File: config.mk
export PLATFORM = ihp-sg13g2
export DESIGN_NAME = serial_adder_ctrl
export DESIGN_NICKNAME = d
export VERILOG_FILES = /design/src/rtl/serial_adder_ctrl_pkg.sv /design/src/rtl/serial_adder_ctrl_full_adder.sv /design/src/rtl/serial_adder_ctrl.sv
export SDC_FILE = /design/constraint.sdc
export NUM_CORES = 1
export LEC_CHECK = 0
export ABC_AREA = 1
export BUFFER_PORTS_ARGS = -buffer_cell sg13g2_buf_2
export CORE_MARGIN = 24
export CORE_UTILIZATION = 54
export CTS_BUF_LIST = sg13g2_buf_16
export CTS_CLUSTER_DIAMETER = 150
export DETAILED_ROUTE_END_ITERATION = 6
export GPL_TIMING_DRIVEN = 0
export PLACE_DENSITY = 0.83
export SYNTH_ARGS = -nofsm -noshare
export SYNTH_HDL_FRONTEND = slang
export SYNTH_HIERARCHICAL = 1
export SYNTH_SLANG_ARGS = --single-unit
File: constraint.sdc
create_clock -name clk -period 0.9 [get_ports clk]
set_clock_uncertainty 0.05 [all_clocks]
set_input_delay 0.09 -clock clk [delete_from_list [all_inputs] [get_ports clk]]
set_output_delay 0.09 -clock clk [all_outputs]
set_load 0.05 [all_outputs]
File: src/rtl/serial_adder_ctrl_pkg.sv
// Shared definitions for the bit-serial adder controller.
//   DEFAULT_WIDTH : operand/sum width used when the top is not overridden
//   state_t       : controller state encoding (IDLE / RUN / DONE, 2-bit binary)
package serial_adder_ctrl_pkg;

  localparam int DEFAULT_WIDTH = 8;

  typedef enum logic [1:0] {
    ST_IDLE = 2'd0,
    ST_RUN  = 2'd1,
    ST_DONE = 2'd2
  } state_t;

endpackage

File: src/rtl/serial_adder_ctrl_full_adder.sv
// One-bit full adder cell, the only arithmetic element of the serial adder.
//   x, y : addend bits
//   cin  : carry in
//   s    : sum bit
//   cout : carry out
module full_adder (
  input  logic x,
  input  logic y,
  input  logic cin,
  output logic s,
  output logic cout
);

  assign s    = x ^ y ^ cin;
  assign cout = (x & y) | (cin & (x ^ y));

endmodule

File: src/rtl/serial_adder_ctrl.sv
// Bit-serial adder controller: adds a + b + cin LSB-first, one bit per clock,
// through a single full_adder cell.
//   clk, rst_n : rising-edge clock, asynchronous active-low reset
//   start      : begin an addition (accepted in IDLE or DONE)
//   a, b, cin  : operands, captured when start is accepted
//   busy       : high while bits are being processed (RUN)
//   done       : one-cycle pulse, sum/cout valid
//   sum, cout  : result, held from done until the next accepted start
module serial_adder_ctrl
  import serial_adder_ctrl_pkg::*;
#(
  parameter int WIDTH = DEFAULT_WIDTH
) (
  input  logic             clk,
  input  logic             rst_n,
  input  logic             start,
  input  logic [WIDTH-1:0] a,
  input  logic [WIDTH-1:0] b,
  input  logic             cin,
  output logic             busy,
  output logic             done,
  output logic [WIDTH-1:0] sum,
  output logic             cout
);

  localparam int CW = $clog2(WIDTH + 1);
  localparam logic [CW-1:0] LAST_BIT = CW'(WIDTH - 1);

  state_t           state;
  state_t           next_state;
  logic [WIDTH-1:0] a_sh;
  logic [WIDTH-1:0] b_sh;
  logic [WIDTH-1:0] sum_r;
  logic [WIDTH-1:0] sum_next;
  logic             carry;
  logic             cout_r;
  logic [CW-1:0]    cnt;
  logic             fa_s;
  logic             fa_cout;
  logic             accept;
  logic             last_bit;

  // A start is only honoured when no addition is in flight; DONE accepts it
  // too so back-to-back operations run without an idle bubble.
  assign accept   = start && ((state == ST_IDLE) || (state == ST_DONE));
  assign last_bit = (state == ST_RUN) && (cnt == LAST_BIT);

  full_adder u_fa (
    .x    (a_sh[0]),
    .y    (b_sh[0]),
    .cin  (carry),
    .s    (fa_s),
    .cout (fa_cout)
  );

  // State register.
  always_ff @(posedge clk or negedge rst_n) begin
    if (!rst_n) state <= ST_IDLE;
    else        state <= next_state;
  end

  // Next-state logic: RUN lasts exactly WIDTH edges, DONE lasts one cycle.
  always_comb begin
    next_state = state;
    case (state)
      ST_IDLE: if (start) next_state = ST_RUN;
      ST_RUN:  if (cnt == LAST_BIT) next_state = ST_DONE;
      ST_DONE: next_state = start ? ST_RUN : ST_IDLE;
      default: next_state = ST_IDLE;
    endcase
  end

  // Outputs decoded directly from the state.
  always_comb begin
    busy = (state == ST_RUN);
    done = (state == ST_DONE);
  end

  // New sum bit enters at the MSB so that after WIDTH shifts the LSB-first
  // stream lands in natural bit order. Written as shift-then-overwrite so it
  // also elaborates cleanly for WIDTH = 1.
  always_comb begin
    sum_next            = sum_r >> 1;
    sum_next[WIDTH-1]   = fa_s;
  end

  // Datapath: load operands on an accepted start, otherwise step one bit per
  // RUN edge. sum/cout are left alone outside RUN so the result stays stable.
  always_ff @(posedge clk or negedge rst_n) begin
    if (!rst_n) begin
      a_sh   <= '0;
      b_sh   <= '0;
      carry  <= 1'b0;
      cnt    <= '0;
      sum_r  <= '0;
      cout_r <= 1'b0;
    end else if (accept) begin
      a_sh  <= a;
      b_sh  <= b;
      carry <= cin;
      cnt   <= '0;
    end else if (state == ST_RUN) begin
      a_sh  <= a_sh >> 1;
      b_sh  <= b_sh >> 1;
      carry <= fa_cout;
      cnt   <= cnt + CW'(1);
      sum_r <= sum_next;
      if (last_bit) cout_r <= fa_cout;
    end
  end

  assign sum  = sum_r;
  assign cout = cout_r;

endmodule

# ---- Word level (Yosys, flattened, before mapping)
# Index checks and enable logic that the tools add are counted.
dict set report op_classes {
  div_mod_pow 0
  mux 12
  n_bitwise 6
  shifts 0
  order_cmp 0
  n_reduce_logical 8
  eq_ne 5
  multipliers 0
  add_sub_neg 1
}
# op count
set op_table {}
lappend op_table {{8-bit 2-to-1 mux} 4}
lappend op_table {{4-bit 2-to-1 mux} 2}
lappend op_table {{2-bit one-hot mux with 3 select lines} 1}
lappend op_table {{4-bit by 1-bit adder with 4-bit output, second input constant} 1}
lappend op_table {{4-bit by 3-bit equality test with 1-bit output, second input constant} 1}
lappend op_table {{2-bit 2-to-1 mux} 2}
lappend op_table {{2-bit AND reduction} 2}
lappend op_table {{1-bit 2-to-1 mux} 3}
lappend op_table {{3-bit AND reduction} 1}
lappend op_table {{1-bit bitwise AND} 2}
lappend op_table {{2-bit by 1-bit equality test with 1-bit output, second input constant} 1}
lappend op_table {{2-bit equality test, second input constant} 1}
lappend op_table {{1-bit logical AND} 2}
lappend op_table {{2-bit zero test} 1}
lappend op_table {{2-bit by 1-bit inequality test with 1-bit output, second input constant} 1}
lappend op_table {{2-bit inequality test, second input constant} 1}
lappend op_table {{2-bit nonzero test} 1}
lappend op_table {{1-bit XOR} 2}
lappend op_table {{1-bit logical OR} 1}
lappend op_table {{1-bit inverter} 1}
lappend op_table {{1-bit bitwise OR} 1}
dict set report totals {
  elab_cells 39
  latchBits 0
  memories 0
  output_inout_bits 11
  regBits 32
  rom_bits 0
  ram_bits 0
}

# ---- Logic depth before layout (Yosys ltp)
# Gate-level depths: netlist (run 1).
dict set report depth {
  ltp_word 5
  mapped_depth 6
}

# ---- Cells and area by module
# Netlist (run 1), hierarchy kept.
# mod n_inst cells_per_inst seq_area_each_um2 area_each_um2
set modules_own_cells {}
lappend modules_own_cells {serial_adder_ctrl 1 154 1567.6 2603.6}
lappend modules_own_cells {full_adder 1 11 0.0 88.9}

# ---- Least setup slack after synthesis (run 1)
# OpenSTA, ideal clock, no wires.
dict set report synth_timing {
  path_kind {flip-flop to flip-flop}
  startpoint {reg state[0]}
  endpoint {reg sum_r[1], in the netlist sum[1]}
  arrival_ps 620
  setup_time_ps 131
  period_less_slack_ps 802
  path_stages_with_launch 6
  setup_slack_ps 98
  cell_sequence {dfrbpq_1 inv_2 nor2_2 buf_2 nand2_1 o21ai_1}
}
dict set report synth_via {
  word_cells_on_any_way 7
  cone_classes {eq/ne (2); bitwise (1); reduce/logical (4)}
}
# item line
set synth_lines {}
lappend synth_lines {{start: declaration} serial_adder_ctrl.sv:29} ;# state_t state;
lappend synth_lines {{start signal: assignment} serial_adder_ctrl.sv:59} ;# else state <= next_state;
lappend synth_lines {{2-bit by 1-bit equality test with 1-bit output} -}
lappend synth_lines {{via busy} serial_adder_ctrl.sv:20} ;# output logic busy,
lappend synth_lines {{2-bit AND reduction (no source line)} -}
lappend synth_lines {{end signal: assignment} serial_adder_ctrl.sv:107} ;# sum_r <= sum_next;
lappend synth_lines {{end: declaration} serial_adder_ctrl.sv:33} ;# logic [WIDTH-1:0] sum_r;
# The timed path passes the listed nets, and every way through them passes these cells.
# A chain may end at the register's enable or synchronous reset.

# ---- Worst setup path after layout (run 1)
dict set report layout_timing {
  startpoint {reg state[0]}
  endpoint {reg a_sh[1]}
}
dict set report layout_via {
  elab_chain_cells 4
  word_cells_on_any_way 7
  cone_classes {eq/ne (2); mux (1); reduce/logical (4)}
}
# item line
set layout_rtl {}
lappend layout_rtl {{2-bit equality test or 2-bit zero test (tied branches)} serial_adder_ctrl.sv:45} ;# assign accept = start && ((state == ST_IDLE) || (state == ST_DONE));
lappend layout_rtl {{1-bit logical OR} serial_adder_ctrl.sv:45}
lappend layout_rtl {{1-bit logical AND} serial_adder_ctrl.sv:45}
lappend layout_rtl {{8-bit 2-to-1 mux or 2-bit nonzero test (tied branches)} -}
lappend layout_rtl {{end signal: assignment} serial_adder_ctrl.sv:103} ;# a_sh <= a_sh >> 1;
lappend layout_rtl {{end: declaration} serial_adder_ctrl.sv:31} ;# logic [WIDTH-1:0] a_sh;
# Several ways; a longest one is shown, not always the timed one.

==> flow_metrics.env, run 1 <==
export IMPL_status="finished, violations left"
export IMPL_violations="negative setup slack"
export IMPL_cp_data_required_time_ps=890
export IMPL_drt_wl_total_mm=6.265
export IMPL_rsz0062_at_grt="true"
export IMPL_setup_viol=1
export IMPL_hp_class="in -> reg"
export IMPL_yosys_warnings=4
export IMPL_synth_seq_cells=32
export IMPL_post_dp_hpwl_mm=3.966
export IMPL_io_buffers=30
export IMPL_max_cap_violations=0
export IMPL_chipWidth_um=118.6
export IMPL_reg2reg_to="a_sh[1]$_DFFE_PN0P_"
export IMPL_synth_top_cells_by_area="dfrbpq_1 (58%), nand2_1 (8.4%), o21ai_1 (7.7%), nor2_1 (5.1%), a21oi_1 (4.7%)"
export IMPL_cp_arrival_ps=890
export IMPL_slew_headroom=0.9061
export IMPL_netlist_area_leader_share=0.5822
export IMPL_tap_cells=0
export IMPL_p_leak_nw=97.50
export IMPL_first_iter_violations=116
export IMPL_cts_buffer_depth=2
export IMPL_crit_chain="nand2_2 > buf_8 > buf_4 > buf_8 > nor2_1 > nor3_2"
export IMPL_startpoint="state[0]$_DFFE_PN0P_"
export IMPL_rows=18
export IMPL_multi_input_area_um2=997.9
export IMPL_grt_pass1_vias=1371
export IMPL_tns_ps=-6.676
export IMPL_timing_hold_violations_final=0
export IMPL_worst_r2r_path_depth=6
export IMPL_area_growth_pct=44.34
export IMPL_final_setup_worst_slack_ps=-6.676
export IMPL_overflow=0
export IMPL_grt_max_degree=9
export IMPL_endpoint_kind="register"
export IMPL_drive_gt1_frac=0.3846
export IMPL_min_delay_start="a[7]"
export IMPL_fmax_ghz=1.103
export IMPL_startpoint_type="register"
export IMPL_antenna_found_initial=0
export IMPL_vias=1394
export IMPL_rrSetupSlack_ps=-7
export IMPL_hold_slack_ps=51.77
export IMPL_die_area_um2=14070
export IMPL_worst_ir_drop_vdd_v=0.01223
export IMPL_crit_end="a_sh[1]$_DFFE_PN0P_"
export IMPL_nNetsFinal=256
export IMPL_nFillCells=178
export IMPL_reg2reg_from="state[0]$_DFFE_PN0P_"
export IMPL_slowest_stage="dfrbpq_2"
export IMPL_power_w=0.007991
export IMPL_ant_nets=0
export IMPL_synthCells=165
export IMPL_start_util=0.5608
export IMPL_cellPowerDensity_nw_per_um2=2056
export IMPL_crit_top_cell="buf_8"
export IMPL_cts_tree="built"
export IMPL_slowest_delay_ps=210
export IMPL_worstSetupPathType="reg -> reg"
export IMPL_viasPerCell=5.957
export IMPL_final_cells=234
export IMPL_clock_sinks=32
export IMPL_clkTransAtPathRegs_ps=20
export IMPL_cts_htree_levels=3
export IMPL_io_pins=31
export IMPL_synth_avg_cell_area_um2=16.32
export IMPL_die_y_um=118.6
export IMPL_drv_fanout=0
export IMPL_yosysTopAreaCell="dfrbpq_1"
export IMPL_grt_total_usage=0.05841
export IMPL_ys_types=19
export IMPL_cts_root_buf="buf_16"
export IMPL_synth_nets=185
export IMPL_grt_first_pass_wirelength_mm=8.762
export IMPL_tightest_slew_ps=235.3
export IMPL_worstPathMaxFanout=8
export IMPL_period_needed_ps=906.7
export IMPL_report_final_slew_viol_count=0
export IMPL_routabilityCongestion=0.4932
export IMPL_cts_inserted_buffers=9
export IMPL_wl_per_cell_um=26.77
export IMPL_clk_latency_ps=160
export IMPL_fin_area_um2=3886
export IMPL_diodes=0
export IMPL_yosysSeqAreaShare=0.5822
export IMPL_coreArea_um2=4801
export IMPL_drcViolationCount=0
export IMPL_period_share=1.007
export IMPL_dpl_cell_count=207
export IMPL_dr_pass1_iters=4
export IMPL_dpl_instance_area_um2=3052
export IMPL_ff_latch_area_um2=1575
export IMPL_synth_area_um2=2693
export IMPL_postCtsHoldBufs=0
-- cell families after synthesis --
kind of cell,count (synthesis),synth area share
xor+xnor,1,0.005391
flops,32,0.5822
compound gates,39,0.1327
simple gates,69,0.2089
buf+inv,24,0.07076
-- through the flow --
stage / setup slack (ps) / util
floorplan: 98.22 / -
global placement: 40.57 / 0.6175
detailed placement: -235.1 / 0.6357
CTS: 0.1768 / 0.7577
global route: -52.93 / 0.8095
finish: -6.676 / 0.8095
-- cell usage in the layout, fill, tap and decap left out, types with 2 or more instances in the layout --
master / n
a21oi_1: 9
a21oi_2: 5
a22oi_1: 2
buf_1: 17
buf_16: 11
buf_2: 34
buf_4: 4
buf_8: 9
dfrbpq_1: 28
dfrbpq_2: 4
inv_1: 14
inv_2: 2
inv_4: 2
nand2_1: 27
nand2_2: 8
nand3_1: 5
nor2_1: 14
nor2_2: 8
nor3_1: 2
nor3_2: 2
o21ai_1: 23
-- power by group --
| group | switching (W) | internal [W] |
|---|---|---|
| Combinational | 0.00153 | 0.00134 |
| Sequential | 0.000310 | 0.00288 |
| Clock | 0.000487 | 0.00145 |
-- layer usage --
layer / routed length (um) / track usage / part of all wire / vias up
Metal5: 0 / 0 / 0 / -
Metal4: 345 / 0.001684 / 0.055 / 0
Metal3: 2583 / 0.08984 / 0.41 / 54
Metal2: 3336 / 0.1495 / 0.53 / 642
Metal1: - / - / - / 698
-- registers in the layout (all words and copies together), names as in the netlist --
register / flops
a_sh: 8
b_sh: 8
sum: 8
cnt: 4
state: 2
carry: 1
cout: 1
-- worst min-delay path by stage --
stage | to | depth (start not counted)
after floorplan | a_sh[0]$_DFFE_PN0P_ | 0
after global placement | a_sh[7]$_DFFE_PN0P_ | 3
after detailed placement | a_sh[7]$_DFFE_PN0P_ | 3
after CTS | a_sh[7]$_DFFE_PN0P_ | 3
after global routing | a_sh[7]$_DFFE_PN0P_ | 3
final | a_sh[7]$_DFFE_PN0P_ | 3
-- synthesized netlist by cell type --
cell type,number
dfrbpq_1,32
nand2_1,31
o21ai_1,23
nor2_1,19
a21oi_1,14
inv_1,14
nand3_1,5
inv_2,4
nand2_2,4
buf_4,3
nor2_2,3
a22oi_1,2
buf_2,2
nor2b_1,2
nor3_1,2
nor3_2,2
buf_8,1
nand2b_1,1
xnor2_1,1
-- worst max-delay path: cells and delay by family (launching register included) --
kind / cells / cell delay [ps]
buf+inv: 3 / 260
flops: 1 / 210
simple gates: 3 / 250
-- final cells by class --
cell class	instances	area share
multi-input combinational	109	0.2568
timing repair buffer	60	0.1821
buffer	6	0.02194
inverter	18	0.02894
clock buffer	9	0.1050
sequential	32	0.4052
-- what timing repair did --
action	in CTS	in global routing
pin swaps	3	9
setup buffers	10	10
endpoints found under the setup margin	29	38
resized for setup	20	33
Power figures use the tool's default switching activity.
==> inputs of run 2 (changes only) <==
--- a/config.mk
+++ b/config.mk
@@ -13,7 +13,9 @@
 export CTS_CLUSTER_DIAMETER = 150
 export DETAILED_ROUTE_END_ITERATION = 6
 export GPL_TIMING_DRIVEN = 0
+export HOLD_SLACK_MARGIN = 0.02
 export PLACE_DENSITY = 0.83
+export RECOVER_POWER = 100
 export SYNTH_ARGS = -nofsm -noshare
 export SYNTH_HDL_FRONTEND = slang
 export SYNTH_HIERARCHICAL = 1
==> run 2 against run 1 <==
  * The run still ends with negative setup slack unresolved
  * Routed wire length down 0.35%
  * Die area is the same
  * Utilization shrank 0.34 points
  * Cell count stayed put
==> flow_metrics.env, run 2 (same netlist as run 1, synthesis figures left out) <==
export IMPL_io_buffers=30
export IMPL_area_growth_pct=43.73
export IMPL_chipWidth_um=118.6
export IMPL_fmax_ghz=1.103
export IMPL_crit_chain="nand2_2 > buf_8 > buf_4 > buf_8 > nor2_1 > nor3_2"
export IMPL_endpoint_kind="register"
export IMPL_cpLargestDelayFamily="buffers and inverters"
export IMPL_p_sw_frac=0.2917
export IMPL_first_iter_violations=111
export IMPL_setup_viol=1
export IMPL_final_common_cell="dfrbpq_1"
export IMPL_critical_path_buf_inv_count=3
export IMPL_final_cell_mix="dfrbpq_1 (28), nand2_1 (27), buf_1 (26)"
export IMPL_worstSetupPathType="reg -> reg"
export IMPL_routabilityCongestion=0.4932
export IMPL_dpl_instance_area_um2=3052
export IMPL_drt_wl_total_mm=6.243
export IMPL_diodes=0
export IMPL_rsz0062_at_grt="true"
export IMPL_period_share=1.007
export IMPL_postCtsHoldBufs=0
export IMPL_overflow=0
export IMPL_coreArea_um2=4801
export IMPL_dr_wl_metal3_mm=2.573
export IMPL_cp_arrival_ps=890
export IMPL_startpoint_type="register"
export IMPL_clkTransAtPathRegs_ps=20
export IMPL_start_util=0.5608
export IMPL_die_y_um=118.6
export IMPL_wl_metal4_um=345
export IMPL_final_setup_worst_slack_ps=-6.667
export IMPL_cts_root_buf="buf_16"
export IMPL_vias=1394
export IMPL_grt_max_degree=9
export IMPL_clkPwrFrac=0.243
export IMPL_report_final_slew_viol_count=0
export IMPL_period_needed_ps=906.7
export IMPL_viasPerCell=5.957
export IMPL_die_area_um2=14070
export IMPL_cts_inserted_buffers=9
export IMPL_slowest_delay_ps=210
export IMPL_fin_area_um2=3870
export IMPL_clock_sinks=32
export IMPL_metal2_length_mm=3.324
export IMPL_cts_htree_levels=3
export IMPL_tightest_slew_ps=235.3
export IMPL_switchingPower_w=0.002320
export IMPL_worst_ir_drop_vdd_v=0.01223
export IMPL_io_pins=31
export IMPL_hp_class="in -> reg"
export IMPL_drcViolationCount=0
export IMPL_post_dp_hpwl_mm=3.966
export IMPL_clk_latency_ps=160
export IMPL_nNetsFinal=256
export IMPL_tap_cells=0
export IMPL_pwr_share_seq=0.400
export IMPL_grt_pass1_vias=1371
export IMPL_grt_first_pass_wirelength_mm=8.762
export IMPL_cellPowerDensity_nw_per_um2=2055
export IMPL_cts_buffer_depth=2
export IMPL_slowest_stage="dfrbpq_2"
export IMPL_drive_gt1_frac=0.3462
export IMPL_rows=18
export IMPL_timing_hold_violations_final=0
export IMPL_worstPathMaxFanout=8
export IMPL_cts_tree="built"
export IMPL_hold_slack_ps=51.78
export IMPL_status="finished, violations left"
export IMPL_p_leak_nw=97.58
export IMPL_ant_nets=0
export IMPL_p_int_w=0.005632
export IMPL_antenna_found_initial=0
export IMPL_max_cap_violations=0
export IMPL_drv_fanout=0
export IMPL_combPwrFrac=0.356
export IMPL_crit_top_cell="buf_8"
export IMPL_grt_total_usage=0.05841
export IMPL_slew_headroom=0.9061
export IMPL_cp_data_required_time_ps=890
export IMPL_wl_per_cell_um=26.68
export IMPL_violations="negative setup slack"
export IMPL_dr_pass1_iters=4
## run 2: metal layers
layer   global-route usage  share of wire
Metal3             0.08984           0.41
Metal5                   0              0
Metal2              0.1495           0.53
Metal4            0.001684          0.055
## run 2: cell type report
cell class,count,area (um2)
clock buffers,9,408.2
plain buffers,6,85.28
repair buffers,60,691.3
multi-input cells,109,997.9
inverters,18,112.5
flip-flops and latches,32,1575
fillers,182,930.8
## run 2: worst min-delay path: stages
cell,delay (ps)
buf_2,60
nand2_1,40
o21ai_1,40
## run 2: timing repair
action / 4_1_cts / 5_1_grt
gates resized for setup: 20 / 33
setup buffers: 10 / 10
gates cloned: 0 / 0
pin swaps: 3 / 9
setup endpoints to repair: 29 / 38
## run 2: power groups by stage
stage	Combinational (W)	Sequential [W]	Clock, W
floorplan	0.00112	0.00331	0
global placement	0.00177	0.00308	0
detailed placement	0.00192	0.00311	0
CTS	0.00229	0.00311	0.00195
global route	0.00306	0.00323	0.00201
finish	0.00283	0.00318	0.00193
## run 2: through the flow
step | util | std cells | power, W | worst slack (ps) | TNS [ps]
detailed placement | 0.6357 | 207 | 0.005029 | -235.1 | -4399
global route | 0.8061 | 234 | 0.008295 | -52.93 | -425.1
floorplan | - | 165 | 0.004428 | 98.22 | 0
finish | 0.8061 | 234 | 0.007952 | -6.667 | -6.667
CTS | 0.7577 | 226 | 0.007355 | 0.1768 | 0
global placement | 0.6175 | 195 | 0.004850 | 40.57 | 0
## run 2: path summary, 6_finish.rpt
path | startpoint | to | slack [ps] | cells past startpoint
worst max-delay path | state[0]$_DFFE_PN0P_ | a_sh[1]$_DFFE_PN0P_ | -7 | 6
worst min-delay path | a[7] | a_sh[7]$_DFFE_PN0P_ | 50 | 3
worst max register to register | state[0]$_DFFE_PN0P_ | a_sh[1]$_DFFE_PN0P_ | -7 | 6
worst min register to register | cout$_DFFE_PN0P_ | cout$_DFFE_PN0P_ | 230 | 2
max in group asynchronous | rst_n | b_sh[3]$_DFFE_PN0P_ | 130 | 4
min in group asynchronous | rst_n | state[1]$_DFFE_PN0P_ | 190 | 2
